[src/rtl/dmg_timer.sv]
// DMG timer block: DIV/TIMA/TMA/TAC registers at BASE_ADDR..BASE_ADDR+3 with overflow reload and irq.
// Define DMG_TIMER_GLITCH_EN to let write-induced tick falling edges increment TIMA.
module dmg_timer #(
  parameter logic [15:0] BASE_ADDR = 16'hFF04
) (
  input  logic        clk,
  input  logic        reset,
  input  logic [15:0] bus_addr,
  input  logic [7:0]  bus_wdata,
  input  logic        bus_we,
  input  logic        bus_re,
  output logic [7:0]  bus_rdata,
  output logic        bus_hit,
  output logic        timer_irq,
  output logic        dbgState
);

  // Bus handshake: a strobe (bus_we or bus_re) is a single-clk request with no back-pressure;
  // a read is answered exactly one clk later by bus_hit=1 with bus_rdata, a write has no response.

  typedef enum logic {RUN = 1'b0, RELOAD = 1'b1} state_t;

  state_t      state;
  logic [15:0] divCtr;
  logic [7:0]  tima;
  logic [7:0]  tma;
  logic [2:0]  tac;
  logic        tickPrev;

  logic        inRange;
  logic [1:0]  regSel;
  logic        wrDiv, wrTima, wrTma, wrTac;
  logic        tickSig, tickFall, timaInc, tickNext;
  logic [7:0]  readVal;

  function automatic logic selBit(input logic [15:0] d, input logic [1:0] s);
    case (s)
      2'b00:   selBit = d[9];
      2'b01:   selBit = d[3];
      2'b10:   selBit = d[5];
      default: selBit = d[7];
    endcase
  endfunction

  assign inRange = (bus_addr >= BASE_ADDR) && (bus_addr <= BASE_ADDR + 16'd3);
  assign regSel  = bus_addr[1:0] - BASE_ADDR[1:0];
  assign wrDiv   = bus_we && inRange && (regSel == 2'd0);
  assign wrTima  = bus_we && inRange && (regSel == 2'd1);
  assign wrTma   = bus_we && inRange && (regSel == 2'd2);
  assign wrTac   = bus_we && inRange && (regSel == 2'd3);

  assign tickSig  = tac[2] & selBit(divCtr, tac[1:0]);
  assign tickFall = tickPrev & ~tickSig;

`ifdef DMG_TIMER_GLITCH_EN
  assign timaInc  = tickFall;
  assign tickNext = tickSig;
`else
  // Seed the history with the post-write tick value so a CPU write never looks like a falling edge.
  assign timaInc = tickFall & ~(wrDiv | wrTac);
  always_comb begin
    tickNext = tickSig;
    if (wrDiv)
      tickNext = 1'b0;
    else if (wrTac)
      tickNext = bus_wdata[2] & selBit(divCtr + 16'd1, bus_wdata[1:0]);
  end
`endif

  always_comb begin
    case (regSel)
      2'd0:    readVal = divCtr[15:8];
      2'd1:    readVal = tima;
      2'd2:    readVal = tma;
      default: readVal = {5'b11111, tac};
    endcase
  end

  assign dbgState = (state == RELOAD);

  always_ff @(posedge clk or posedge reset) begin
    if (reset) begin
      state     <= RUN;
      divCtr    <= 16'h0000;
      tima      <= 8'h00;
      tma       <= 8'h00;
      tac       <= 3'b000;
      tickPrev  <= 1'b0;
      bus_rdata <= 8'h00;
      bus_hit   <= 1'b0;
      timer_irq <= 1'b0;
    end else begin
      divCtr    <= wrDiv ? 16'h0000 : divCtr + 16'd1;
      tickPrev  <= tickNext;
      timer_irq <= 1'b0;
      if (wrTma) tma <= bus_wdata;
      if (wrTac) tac <= bus_wdata[2:0];

      case (state)
        RUN: begin
          if (wrTima) begin
            tima <= bus_wdata;
          end else if (timaInc) begin
            if (tima == 8'hFF) begin
              tima  <= 8'h00;
              state <= RELOAD;
            end else begin
              tima <= tima + 8'd1;
            end
          end
        end
        RELOAD: begin
          // A TIMA write here cancels the reload; a same-clk TMA write is what gets loaded.
          state <= RUN;
          if (wrTima) begin
            tima <= bus_wdata;
          end else begin
            tima      <= wrTma ? bus_wdata : tma;
            timer_irq <= 1'b1;
          end
        end
        default: state <= RUN;
      endcase

      if (bus_re && inRange) begin
        bus_rdata <= readVal;
        bus_hit   <= 1'b1;
      end else begin
        bus_hit <= 1'b0;
      end
    end
  end

endmodule

[config.mk]
export PLATFORM = asap7
export DESIGN_NAME = dmg_timer
export DESIGN_NICKNAME = d
export VERILOG_FILES = /design/src/rtl/dmg_timer.sv
export SDC_FILE = /design/constraint.sdc
export NUM_CORES = 1
export LEC_CHECK = 0
export BUFFER_PORTS_ARGS = -buffer_cell BUFx4_ASAP7_75t_R
export CORE_MARGIN = 1.2
export CORE_UTILIZATION = 30
export CORNER = BC
export DETAILED_ROUTE_END_ITERATION = 12
export SYNTH_ARGS = -nofsm -noshare
export SYNTH_HDL_FRONTEND = slang
export SYNTH_SLANG_ARGS = --single-unit
export TNS_END_PERCENT = 5
[constraint.sdc]
# times in ps, capacitances in fF
create_clock -name clk -period 280 [get_ports clk]
set_clock_uncertainty 15 [all_clocks]
set_input_delay 0 -clock clk [delete_from_list [all_inputs] [get_ports clk]]
set_output_delay 0 -clock clk [all_outputs]
set_load 10 [all_outputs]
Yosys cells after proc, flatten, opt, wreduce, memory -nomap -nowiden

Cells that the tools add are included.

Flip-flop bits (word level): 47
Output and inout bits: 11
Logic and storage cells: 61

Add/sub/neg operators: 2
Order comparisons: 2
Eq/ne operators: 9
Mux-type cells: 21
Bitwise operators: 8
Reductions and logical operators: 10

Operators with widths:

| cell                    | count |
|---|---|
| $mux W8                 | 5 |
| $pmux W8 S3             | 1 |
| $add A16 B1 Y16 const B | 1 |
| $ge A16 B16 Y1 const B  | 1 |
| $le A16 B16 Y1 const B  | 1 |
| $mux W16                | 1 |
| $pmux W8 S2             | 1 |
| $mux W1                 | 10 |
| $add A8 B1 Y8 const B   | 1 |
| $eq A2 B2 Y1 const B    | 4 |
| $eq A8 B8 Y1 const B    | 1 |
| $logic_and A1 B1 Y1     | 7 |
| $eq A2 B1 Y1 const B    | 3 |
| $logic_not A2 Y1        | 3 |
| $pmux W1 S3             | 2 |
| $and A1 B1 Y1           | 4 |
| $ne A3 B3 Y1 const B    | 1 |
| $not A1 Y1              | 3 |
| $pmux W1 S2             | 1 |
| $or A1 B1 Y1            | 1 |

Depth between registers and ports, before layout

Gate-level depths: netlist of the first run.

Depth in word-level cells: 10
Mapped depth: 9
Depth with buffers taken out: 6

Least setup slack after synthesis of the first run

Ideal clock, no wire load.

Kind: reg-to-reg
From: register divCtr[0]
To: register divCtr[15]
Arrival time: 229.0 ps
Data required time: 250.4 ps
Path slack: 21.4 ps
Stages on the path, launching flop included: 8
Buffers on the path: 1
Period minus slack after synthesis: 258.6 ps
Path through: DFFASRHQNx1 -> OR5x1 -> BUFx3 -> OR3x2 -> OR3x2 -> OR4x1 -> XOR2x2 -> AND2x4

Longest elaborated chain between the ends: 2

Ends and longest elaborated chain:

| element                | line | source |
|---|---|---|
| from (decl)            | 24   | `logic [15:0] divCtr;` |
| from (signal assigned) | 93   | `divCtr <= wrDiv ? 16'h0000 : divCtr + 16'd1;` |
| $add A16 B1 Y16        | 93   |  |
| $mux W16               | 93   |  |

Every way passes these cells.
A chain may end at the register's enable or synchronous reset.

Worst setup path in the final report of the first run

From: register divCtr[1]
To: register divCtr[15]

The elaborated chain is that of the path after synthesis.

==> impl_results.md, run 1 <==
- Clock Latency Late Sink: 44 ps
- Die Y: about 15 um
- CP Cell Sequence: OR5x1 > OR3x2 > OR3x2 > OR4x1 > XOR2x2 > AND2x4
- Pin count of the biggest net entering global routing: between 40 and 50
- Synthesis-to-layout area growth: 28.1%
- Crit Path Class: reg2reg
- Hold Buf Count CTS: 45
- Final Instance Area: between 50 and 60 um2
- Clock buffer depth: 2
- Synth unique cells: 35
- Worst path bufs/invs: 0
- Clock share of power: between 40% and 50%
- Post-CTS setup repair buffer count: 0
- Max-cap violation count: 0
- Cell area after placement: between 50 and 60 um2
- GP Congestion: between 0.5 and 0.6
- Most frequent cells in the layout: 47 x DFFASRHQNx1, 47 x TIEHIx1, 45 x BUFx2
- Global route overflow: 0
- RSZ-0062 raised after global routing: false
- Outcome: finished, final reports clean
- Fraction of layout cells with a size suffix above 1: about two fifths
- Psw: between 0.1 and 0.15 mW
- Endpoints failing hold: 0
- Comb power frac: 17.6%
- Leakage power: roughly 33 nW
- Fill cells: slightly above 700
- CP arrival: between 200 and 300 ps
- Post-synthesis cell count: between 300 and 400
- VDD IR max: 2860 uV
- Pint: ~0.34 mW
- CP endpoint kind: flip-flop
- Root Buffer: BUFx4
- Synth warnings: 1
- Final wirelength: about 930 um
- CTS tree: done
- Switching share of total power: about 28%
- WL per Instance: 1.72 um
- Final ANT Viol Nets: 0
- First-pass iteration count of the detailed router: 3
- Core ar.: 143 um2
- Via/cell ratio: ~6.4
- Post_cts resized: 0
- NumNets Final: between 400 and 500
- Top cell by count, worst path: OR3x2
- Final min period: 255 ps
- Crit path max-delay cell type: DFFASRHQNx1
- Seq/Total Area, Yosys: about two fifths
- Ports: 39
- First-pass GRT wire length: between 1500 and 2000 um
- Sequential power share: between 40 and 50%
- Critical Path RT: between 200 and 300 ps
- Vias in the first global route: roughly 3400
- Fmax: slightly below 4 GHz
- Final setup viols: 0
- Worst Setup Start Kind: flip-flop
- H-tree depth: 2
- Max_slew headroom: approximately two thirds
- Rows: 44
- Power density over the cells: about 8500 nW/um2
- Max incr delay on CP: approximately 54 ps
- Die X: 14.5 um
- # clock sinks: 47
- Post-Syn Area: 44.1 um2
- Clk slew on worst S/H paths: just over 20 ps
- Final HPWL DP: 701 um
- Flops & latches, synth: 47
- Classification of the worst-slack hold path: in2async
- Final Max Tran Viols: 0
- Starting DRT DRC Count: between 50 and 60
- Die area: roughly 210 um2
- Top cell family by delay on the critical path: simple AND/OR/NAND/NOR gates
- Inserted Clock Buffers: 5
- Post-Syn Area per Cell: approximately 0.14 um2
- Least-Margin Pin Slew: between 100 and 150 ps
- Part of the cycle the worst path needs: between 90% and 100%
- Flop2flop setup slack: roughly 25 ps
- Starting Density: between 30 and 40%
- Setup TNS: 0 ps
- # DRC: 0
- Total track usage: ~5.5%
- Via Count: roughly 3400
- CP max FO: 5
- Port bufs: 38
- Diode count: 0
[worst paths after layout]
kind                              start            to  depth (start not counted)
setup / recovery              divCtr[1]    divCtr[15]                          6
hold / removal                    reset  bus_rdata[2]                          5
setup reg to reg              divCtr[1]    divCtr[15]                          6
hold reg to reg            bus_rdata[5]  bus_rdata[5]                          1
max in group asynchronous         reset  bus_rdata[5]                          5
min in group clk           bus_wdata[1]        tma[1]                          5
[layout make-up]
class	instances	area (um2)	share of cell area [%]
multi-input cells	217	23.1	40.9
flip-flops and latches	47	17.8	31.5
repair buffers	93	8.03	14.2
well taps	88	2.57	4.54
tie cells	47	2.06	3.64
inverters	39	1.71	3.02
clock buffers	8	1.21	2.14
[stage by stage]
step	utilization, %	std cells	setup WS (ps)	total power, mW	hold WS (ps)
finish	39.5	539	25.4	0.480	1.11
global route	39.5	539	21.5	0.495	1.05
CTS	39.5	539	26.4	0.483	1.24
detailed placement	36.4	486	30.1	0.276	6.51
global placement	36.4	486	31.5	0.275	6.34
floorplan	-	368	21.4	0.255	-12.1
[layer usage]
layer  track usage (%)  part of all wire, %  vias up  wire, um
M6                   0                    0        0         0
M1                   -                    -     1333         -
M7                   0                    0        -         0
M3                11.7                   52      154       480
M5                1.68                  3.4        0        32
M4                1.33                  5.9       35        55
M2                12.2                   39     1918       360
[synth_stat cells]
| master | count | area [um2] |
|---|---|---|
| DFFASRHQNx1 | 47 | 17.8 |
| AOI22x1 | 4 | 0.583 |
| TIEHIx1 | 1 | 0.0437 |
| NAND3x1 | 1 | 0.160 |
| AND5x1 | 3 | 0.350 |
| AND3x1 | 23 | 2.01 |
| OR3x1 | 12 | 1.05 |
| OR4x1 | 8 | 0.816 |
| BUFx6f | 1 | 0.146 |
| AOI21x1 | 5 | 0.583 |
| AND4x1 | 10 | 1.02 |
| AO21x1 | 17 | 1.49 |
| AOI211x1 | 2 | 0.350 |
| AO221x1 | 5 | 0.729 |
| XNOR2x2 | 6 | 0.962 |
| AND2x2 | 15 | 1.31 |
| OR5x1 | 4 | 0.467 |
| OA21x2 | 13 | 1.33 |
| OR3x2 | 2 | 0.204 |
| AO22x1 | 1 | 0.131 |
| OA211x2 | 14 | 1.63 |
| NAND2x2 | 1 | 0.146 |
| NAND2x1 | 27 | 2.36 |
| NOR2x1 | 9 | 0.787 |
| INVx1 | 39 | 1.71 |
| XOR2x2 | 3 | 0.481 |
| BUFx3 | 2 | 0.175 |
| OR2x2 | 12 | 1.05 |
| AO32x1 | 1 | 0.117 |
| OAI21x1 | 10 | 1.17 |
| AOI221x1 | 3 | 0.612 |
| AO31x2 | 4 | 0.933 |
| AND2x4 | 1 | 0.146 |
| NOR2x2 | 1 | 0.146 |
| BUFx2 | 15 | 1.09 |
[cells by family after synthesis]
| family | synth area share (%) |
|---|---|
| DFF | 40.4 |
| AOI/OAI and AO/OA | 21.9 |
| and+or+nand+nor | 27.3 |
| xor gates and xnor gates | 3.27 |
| buffers and inverters | 7.07 |
| other | 0.0992 |
[flip-flops by register name (all words and copies together) (netlist names), 3 cells and up]
signal and cells:
tima 8, tma 8, divCtr 16, bus_rdata 8
tac 3
[tightest hold or removal path: stages]
cell	delay, ps
BUFx2	11
BUFx4	17
BUFx2	13
INVx1	5
BUFx3	43
[power groups by stage]
stage	Combinational (mW)	Clock [mW]	Sequential (mW)
after CTS	0.0844	0.203	0.196
after global placement	0.0741	0	0.201
after floorplan	0.0541	0	0.201
final	0.0846	0.200	0.196
after detailed placement	0.0744	0	0.202
after global routing	0.0887	0.210	0.196
Power figures use the tool's default switching activity.
==> run 2, diff against run 1 <==
--- a/config.mk
+++ b/config.mk
@@ -6,7 +6,7 @@
 export NUM_CORES = 1
 export LEC_CHECK = 0
 export BUFFER_PORTS_ARGS = -buffer_cell BUFx4_ASAP7_75t_R
-export CORE_MARGIN = 1.2
+export CORE_MARGIN = 1.5
 export CORE_UTILIZATION = 30
 export CORNER = BC
 export DETAILED_ROUTE_END_ITERATION = 12
==> impl_results.md, run 2 (same netlist as run 1, synthesis figures left out) <==
- Fill cells: 758 (+5.3%)
- Crit Path Class: reg2reg
- Final min period: 256 ps (+1.41 ps)
- Final HPWL DP: 716 um (+2.1%)
- Inserted Clock Buffers: 5 (unchanged)
- Port bufs: 38 (unchanged)
- Post-Layout Cell Count: 538 (-0.19%)
- Worst path bufs/invs: 0 (unchanged)
- Die X: 15.1 um (+4.1%)
- VDD IR max: 2280 uV (-21%)
- Starting Density: 30.7% (-0.14 points)
- Core ar.: 144 um2 (+0.45%)
- Synthesis-to-layout area growth: 27.4%
- Placed Cells: 485 (-0.21%)
- CP Cell Sequence: OR5x1 > OR3x2 > OR3x2 > OR4x1 > XOR2x2 > AND2x4
- Ports: 39 (unchanged)
- CP max FO: 5 (unchanged)
- Least-Margin Pin Slew: 108 ps (-0.682 ps)
- Final Instance Area: 56.2 um2 (-0.54%)
- Crit. path cell count: 6 (unchanged)
- Worst Setup Start Kind: flip-flop
- Classification of the worst-slack hold path: in2async
- Worst R2R Path Depth: 6 (unchanged)
- Clk slew on worst S/H paths: 20 ps (about the same)
- Die area: 229 um2 (+8.4%)
- GP Congestion: 0.524 (-3.9%)
- Pin count of the biggest net entering global routing: 48 (unchanged)
- Max incr delay on CP: 56 ps (+2 ps)
- H-tree depth: 2 (unchanged)
- Reg area: 17.8 um2 (unchanged)
- First-pass iteration count of the detailed router: 5 (+2)
- Worst hold margin: -0.175 ps (-1.29 ps)
- Flop2flop setup slack: 24 ps (about the same)
- Starting DRT DRC Count: 92 (+61%)
- Top reg by flops: divCtr
- Top cell by count, worst path: OR3x2
- Fmax: 3.91 GHz (-0.55%)
- Power density over the cells: 8020 nW/um2 (-5.6%)
- R2R Path End: divCtr[15]
- Via Count: 3458 (+0.52%)
- Total track usage: 5.25% (-0.30 points)
- RSZ-0062 raised after global routing: false
- Hold Buf Count CTS: 45 (unchanged)
- Leakage power: 33.1 nW (-1.1%)
- Final setup viols: 0 (unchanged)
- CP endpoint kind: flip-flop
- Rows: 44 (unchanged)
- Reg2reg start: divCtr[0]
- Fraction of layout cells with a size suffix above 1: 38.2% (-0.14 points)
- Clock buffer depth: 2 (unchanged)
- Clock Latency Late Sink: 45 ps (+2 ps)
- Final wirelength: 957 um (+3.0%)
- Max FFs per register: 16 (unchanged)
- Crit path max-delay cell type: DFFASRHQNx1
- Top cell family by delay on the critical path: simple AND/OR/NAND/NOR gates
- Via/cell ratio: 6.43 (+0.71%)
- First-pass GRT wire length: 1570 um (+2.4%)
- Setup TNS: 0 ps (unchanged)
- Die Y: 15.1 um (+4.1%)
- Outcome: complete, but fails checks
- Final ANT Viol Nets: 0 (unchanged)
- Violated checks: negative hold slack
- Diode count: 0 (unchanged)
- Vias in the first global route: 3341 (-0.51%)
- Global route overflow: 0 (unchanged)
- WL per Instance: 1.78 um (+3.2%)
- Root Buffer: BUFx4
- Critical Path RT: 296 ps (about the same)
- Endpoints failing hold: 1 (+1)
- Part of the cycle the worst path needs: 91.4% (+0.50 points)
- Most frequent cells in the layout: 47 x DFFASRHQNx1, 47 x TIEHIx1, 45 x BUFx2
- Post_cts resized: 0 (unchanged)
- Multi-input logic area: 23.1 um2 (unchanged)
- CP Launch Point: divCtr[0]
- NumNets Final: 477 (-0.21%)
- CP arrival: 272 ps (+2 ps)
- Post-CTS setup repair buffer count: 0 (unchanged)
- Max-cap violation count: 0 (unchanged)
- Setup crit end: divCtr[15]
- # DRC: 0 (unchanged)
- Final Max Tran Viols: 0 (unchanged)
- Cell area after placement: 51.9 um2 (-0.17%)
- Max_slew headroom: 66.2% (+0.21 points)
- # clock sinks: 47 (unchanged)
- CTS tree: done
run 2: metal layers:
| metal | routed length [um] | vias to the layer above | track usage, % |
|---|---|---|---|
| M7 | 0 | - | 0 |
| M6 | 0 | 0 | 0 |
| M5 | 28 | 0 | 1.45 |
| M4 | 48 | 35 | 1.21 |
| M3 | 503 | 144 | 11.3 |
| M2 | 376 | 1948 | 11.3 |
| M1 | - | 1331 | - |
run 2: area by class of cell:
class	count	share of cell area, %
Tie cell	47	3.66
Timing Repair Buffer	92	14.1
Clock buffer	7	1.63
Tap cell	88	4.57
Multi-Input combinational cell	217	41.1
Clock inverter	1	0.130
Sequential cell	47	31.7
Inverter	39	3.04
run 2: power by group:
group | total (mW) | switching [mW] | internal (mW)
combinational | 0.0851 | 0.0408 | 0.0442
sequential | 0.196 | 0.0105 | 0.186
clock | 0.170 | 0.0845 | 0.0850
run 2: how the worst min path moves through the flow:
| stage | from | endpoint | slack [ps] | cells past startpoint |
|---|---|---|---|---|
| after floorplan | bus_wdata[3] | tma[3] | -12 | 1 |
| after global placement | bus_wdata[4] | tma[4] | 7 | 2 |
| after detailed placement | bus_wdata[5] | tma[5] | 7 | 2 |
| after CTS | bus_wdata[1] | tma[1] | 1 | 5 |
| after global routing | bus_wdata[1] | tma[1] | 2 | 5 |
| final | reset | bus_rdata[1] | -0.2 | 5 |
run 2: through the flow:
| stage | total power [mW] | utilization (%) | worst slack (ps) |
|---|---|---|---|
| 3_3_place_gp | 0.276 | 36.1 | 30.7 |
| 2_1_floorplan | 0.255 | - | 21.4 |
| 4_1_cts | 0.454 | 39.1 | 23.3 |
| 5_1_grt | 0.466 | 39.1 | 19.8 |
| 3_5_place_dp | 0.276 | 36.1 | 27.1 |
| 6_report | 0.451 | 39.1 | 24.0 |
run 2: worst reg2reg max path, stage by stage, from the launching register on:
cell,delay [ps]
DFFASRHQNx1,56
OR5x1,36
OR3x2,31
OR3x2,32
OR4x1,33
XOR2x2,27
AND2x4,13
==> run 3, diff against run 2 <==
--- a/config.mk
+++ b/config.mk
@@ -7,7 +7,7 @@
 export LEC_CHECK = 0
 export BUFFER_PORTS_ARGS = -buffer_cell BUFx4_ASAP7_75t_R
 export CORE_MARGIN = 1.5
-export CORE_UTILIZATION = 30
+export CORE_UTILIZATION = 25
 export CORNER = BC
 export DETAILED_ROUTE_END_ITERATION = 12
 export SYNTH_ARGS = -nofsm -noshare
==> impl_results.md, run 3 (same netlist as run 1, synthesis figures left out) <==
- Diode count: 0 (unchanged)
- Flop2flop setup slack: 24 ps (about the same)
- Clk slew on worst S/H paths: 19 ps (about the same)
- Inserted Clock Buffers: 5 (unchanged)
- Clock buffer depth: 2 (unchanged)
- CTS tree: done
- Max_slew headroom: 67.5% (+1.3 points)
- Power density over the cells: 7890 nW/um2 (-1.5%)
- H-tree depth: 2 (unchanged)
- Busiest grt layer: M2
- Port bufs: 38 (unchanged)
- M3 Usage GRT: 9.43% (-1.8 points)
- Reg2reg start: divCtr[0]
- Via/cell ratio: 6.24 (-2.9%)
- Ports: 39 (unchanged)
- WL per Instance: 1.76 um (-1.2%)
- RSZ-0062 raised after global routing: false
- CP endpoint kind: flip-flop
- Outcome: finished, final reports clean
- Vias in the first global route: 3178 (-4.9%)
- Final Max Tran Viols: 0 (unchanged)
- CP max FO: 5 (unchanged)
- Core ar.: 171 um2 (+19%)
- Starting DRT DRC Count: 68 (-26%)
- Worst Setup Start Kind: flip-flop
- Final ANT Viol Nets: 0 (unchanged)
- Clock Latency Late Sink: 44 ps (-2 ps)
- M2 Use GR: 9.48% (-1.9 points)
- Starting Density: 25.7% (-5.0 points)
- Final setup viols: 0 (unchanged)
- Endpoints failing hold: 0 (-1)
- Critical Path RT: 297 ps (about the same)
- Fill cells: 837 (+10%)
- Pin count of the biggest net entering global routing: 48 (unchanged)
- Max-cap violation count: 0 (unchanged)
- Most frequent cells in the layout: 47 x DFFASRHQNx1, 47 x TIEHIx1, 45 x BUFx2
- Final HPWL DP: 723 um (+0.91%)
- Synthesis-to-layout area growth: 27.4% (about the same)
- Classification of the worst-slack hold path: in2async
- Final min period: 256 ps (+0.398 ps)
- GP Congestion: 0.528 (+0.65%)
- CP arrival: 273 ps (about the same)
- VDD IR max: 3010 uV (+32%)
- First-pass GRT wire length: 1540 um (-2.0%)
- Rows: 48 (+9.1%)
- Fraction of layout cells with a size suffix above 1: 37.8% (-0.41 points)
- Max FFs per register: 16 (unchanged)
- Post-CTS setup repair buffer count: 0 (unchanged)
- Leakage power: 32.7 nW (-1.1%)
- Fmax: 3.90 GHz (-0.15%)
- Die X: 16.3 um (+7.7%)
- Final Total Pwr: 0.444 mW (-1.6%)
- # DRC: 0 (unchanged)
- Setup TNS: 0 ps (unchanged)
- Grt M4 use: 1.16% (-0.051 points)
- Die area: 265 um2 (+16%)
- Least-Margin Pin Slew: 104 ps (-4.05 ps)
- NumNets Final: 475 (-0.42%)
- # clock sinks: 47 (unchanged)
- Part of the cycle the worst path needs: 91.6% (+0.14 points)
- Crit Path Class: reg2reg
- Worst R2R Path Depth: 6 (unchanged)
- Root Buffer: BUFx4
- Global route overflow: 0 (unchanged)
- R2R Path End: divCtr[15]
- Total track usage: 4.44% (-0.81 points)
- Top reg by flops: divCtr
- Die Y: 16.3 um (+7.7%)
- Final wirelength: 954 um (-0.31%)
- First-pass iteration count of the detailed router: 4 (-1)
- Via Count: 3390 (-2.0%)
run 3: repair_timing:
action	4_1_cts	5_1_grt
endpoints found under the setup margin	0	0
hold endpoints to repair	77	0
hold buffers	45	0
gates resized for setup	0	0
run 3: cell type report:
| type | instances | area [um2] | area share, % |
|---|---|---|---|
| clock buffer | 7 | 0.919 | 1.63 |
| inverter | 39 | 1.71 | 3.04 |
| multi-input combinational | 217 | 23.1 | 41.2 |
| tap | 96 | 2.80 | 4.98 |
| timing repair buffer | 90 | 7.77 | 13.8 |
| tie | 47 | 2.06 | 3.66 |
| sequential | 47 | 17.8 | 31.7 |
run 3: routing by layer:
metal	vias up	wire (um)	share of wire, %
M7	-	0	0
M6	0	0	0
M5	0	33	3.5
M4	44	56	5.9
M3	129	495	52
M2	1891	369	39
M1	1326	-	-
run 3: how the worst max path moves through the flow:
stage	from	to
after global placement	divCtr[0]	divCtr[15]
after CTS	divCtr[0]	divCtr[15]
after floorplan	divCtr[0]	divCtr[15]
final	divCtr[0]	divCtr[15]
after detailed placement	divCtr[0]	divCtr[15]
after global routing	divCtr[0]	divCtr[15]
run 3: where the power goes:
group	switching [mW]	leakage, nW	internal, mW
Sequential	0.0104	5.31	0.186
Clock	0.0799	0.761	0.0831
Combinational	0.0403	26.6	0.0441
Total	0.131	32.7	0.313
run 3: worst max-delay path: stages, from the launching register on:
cell	delay (ps)
DFFASRHQNx1	56
OR5x1	37
OR3x2	31
OR3x2	32
OR4x1	32
XOR2x2	27
AND2x4	13
run 3: per-stage QoR:
stage	std cells	worst slack (ps)	hold WS (ps)	util, %	instance area (um2)
floorplan	368	21.4	-12.1	-	46.1
global placement	491	30.9	6.43	30.3	52.0
detailed placement	491	27.3	6.49	30.3	52.0
CTS	543	23.0	2.26	32.8	56.2
global route	543	19.2	3.71	32.8	56.2
finish	543	23.6	1.85	32.8	56.2
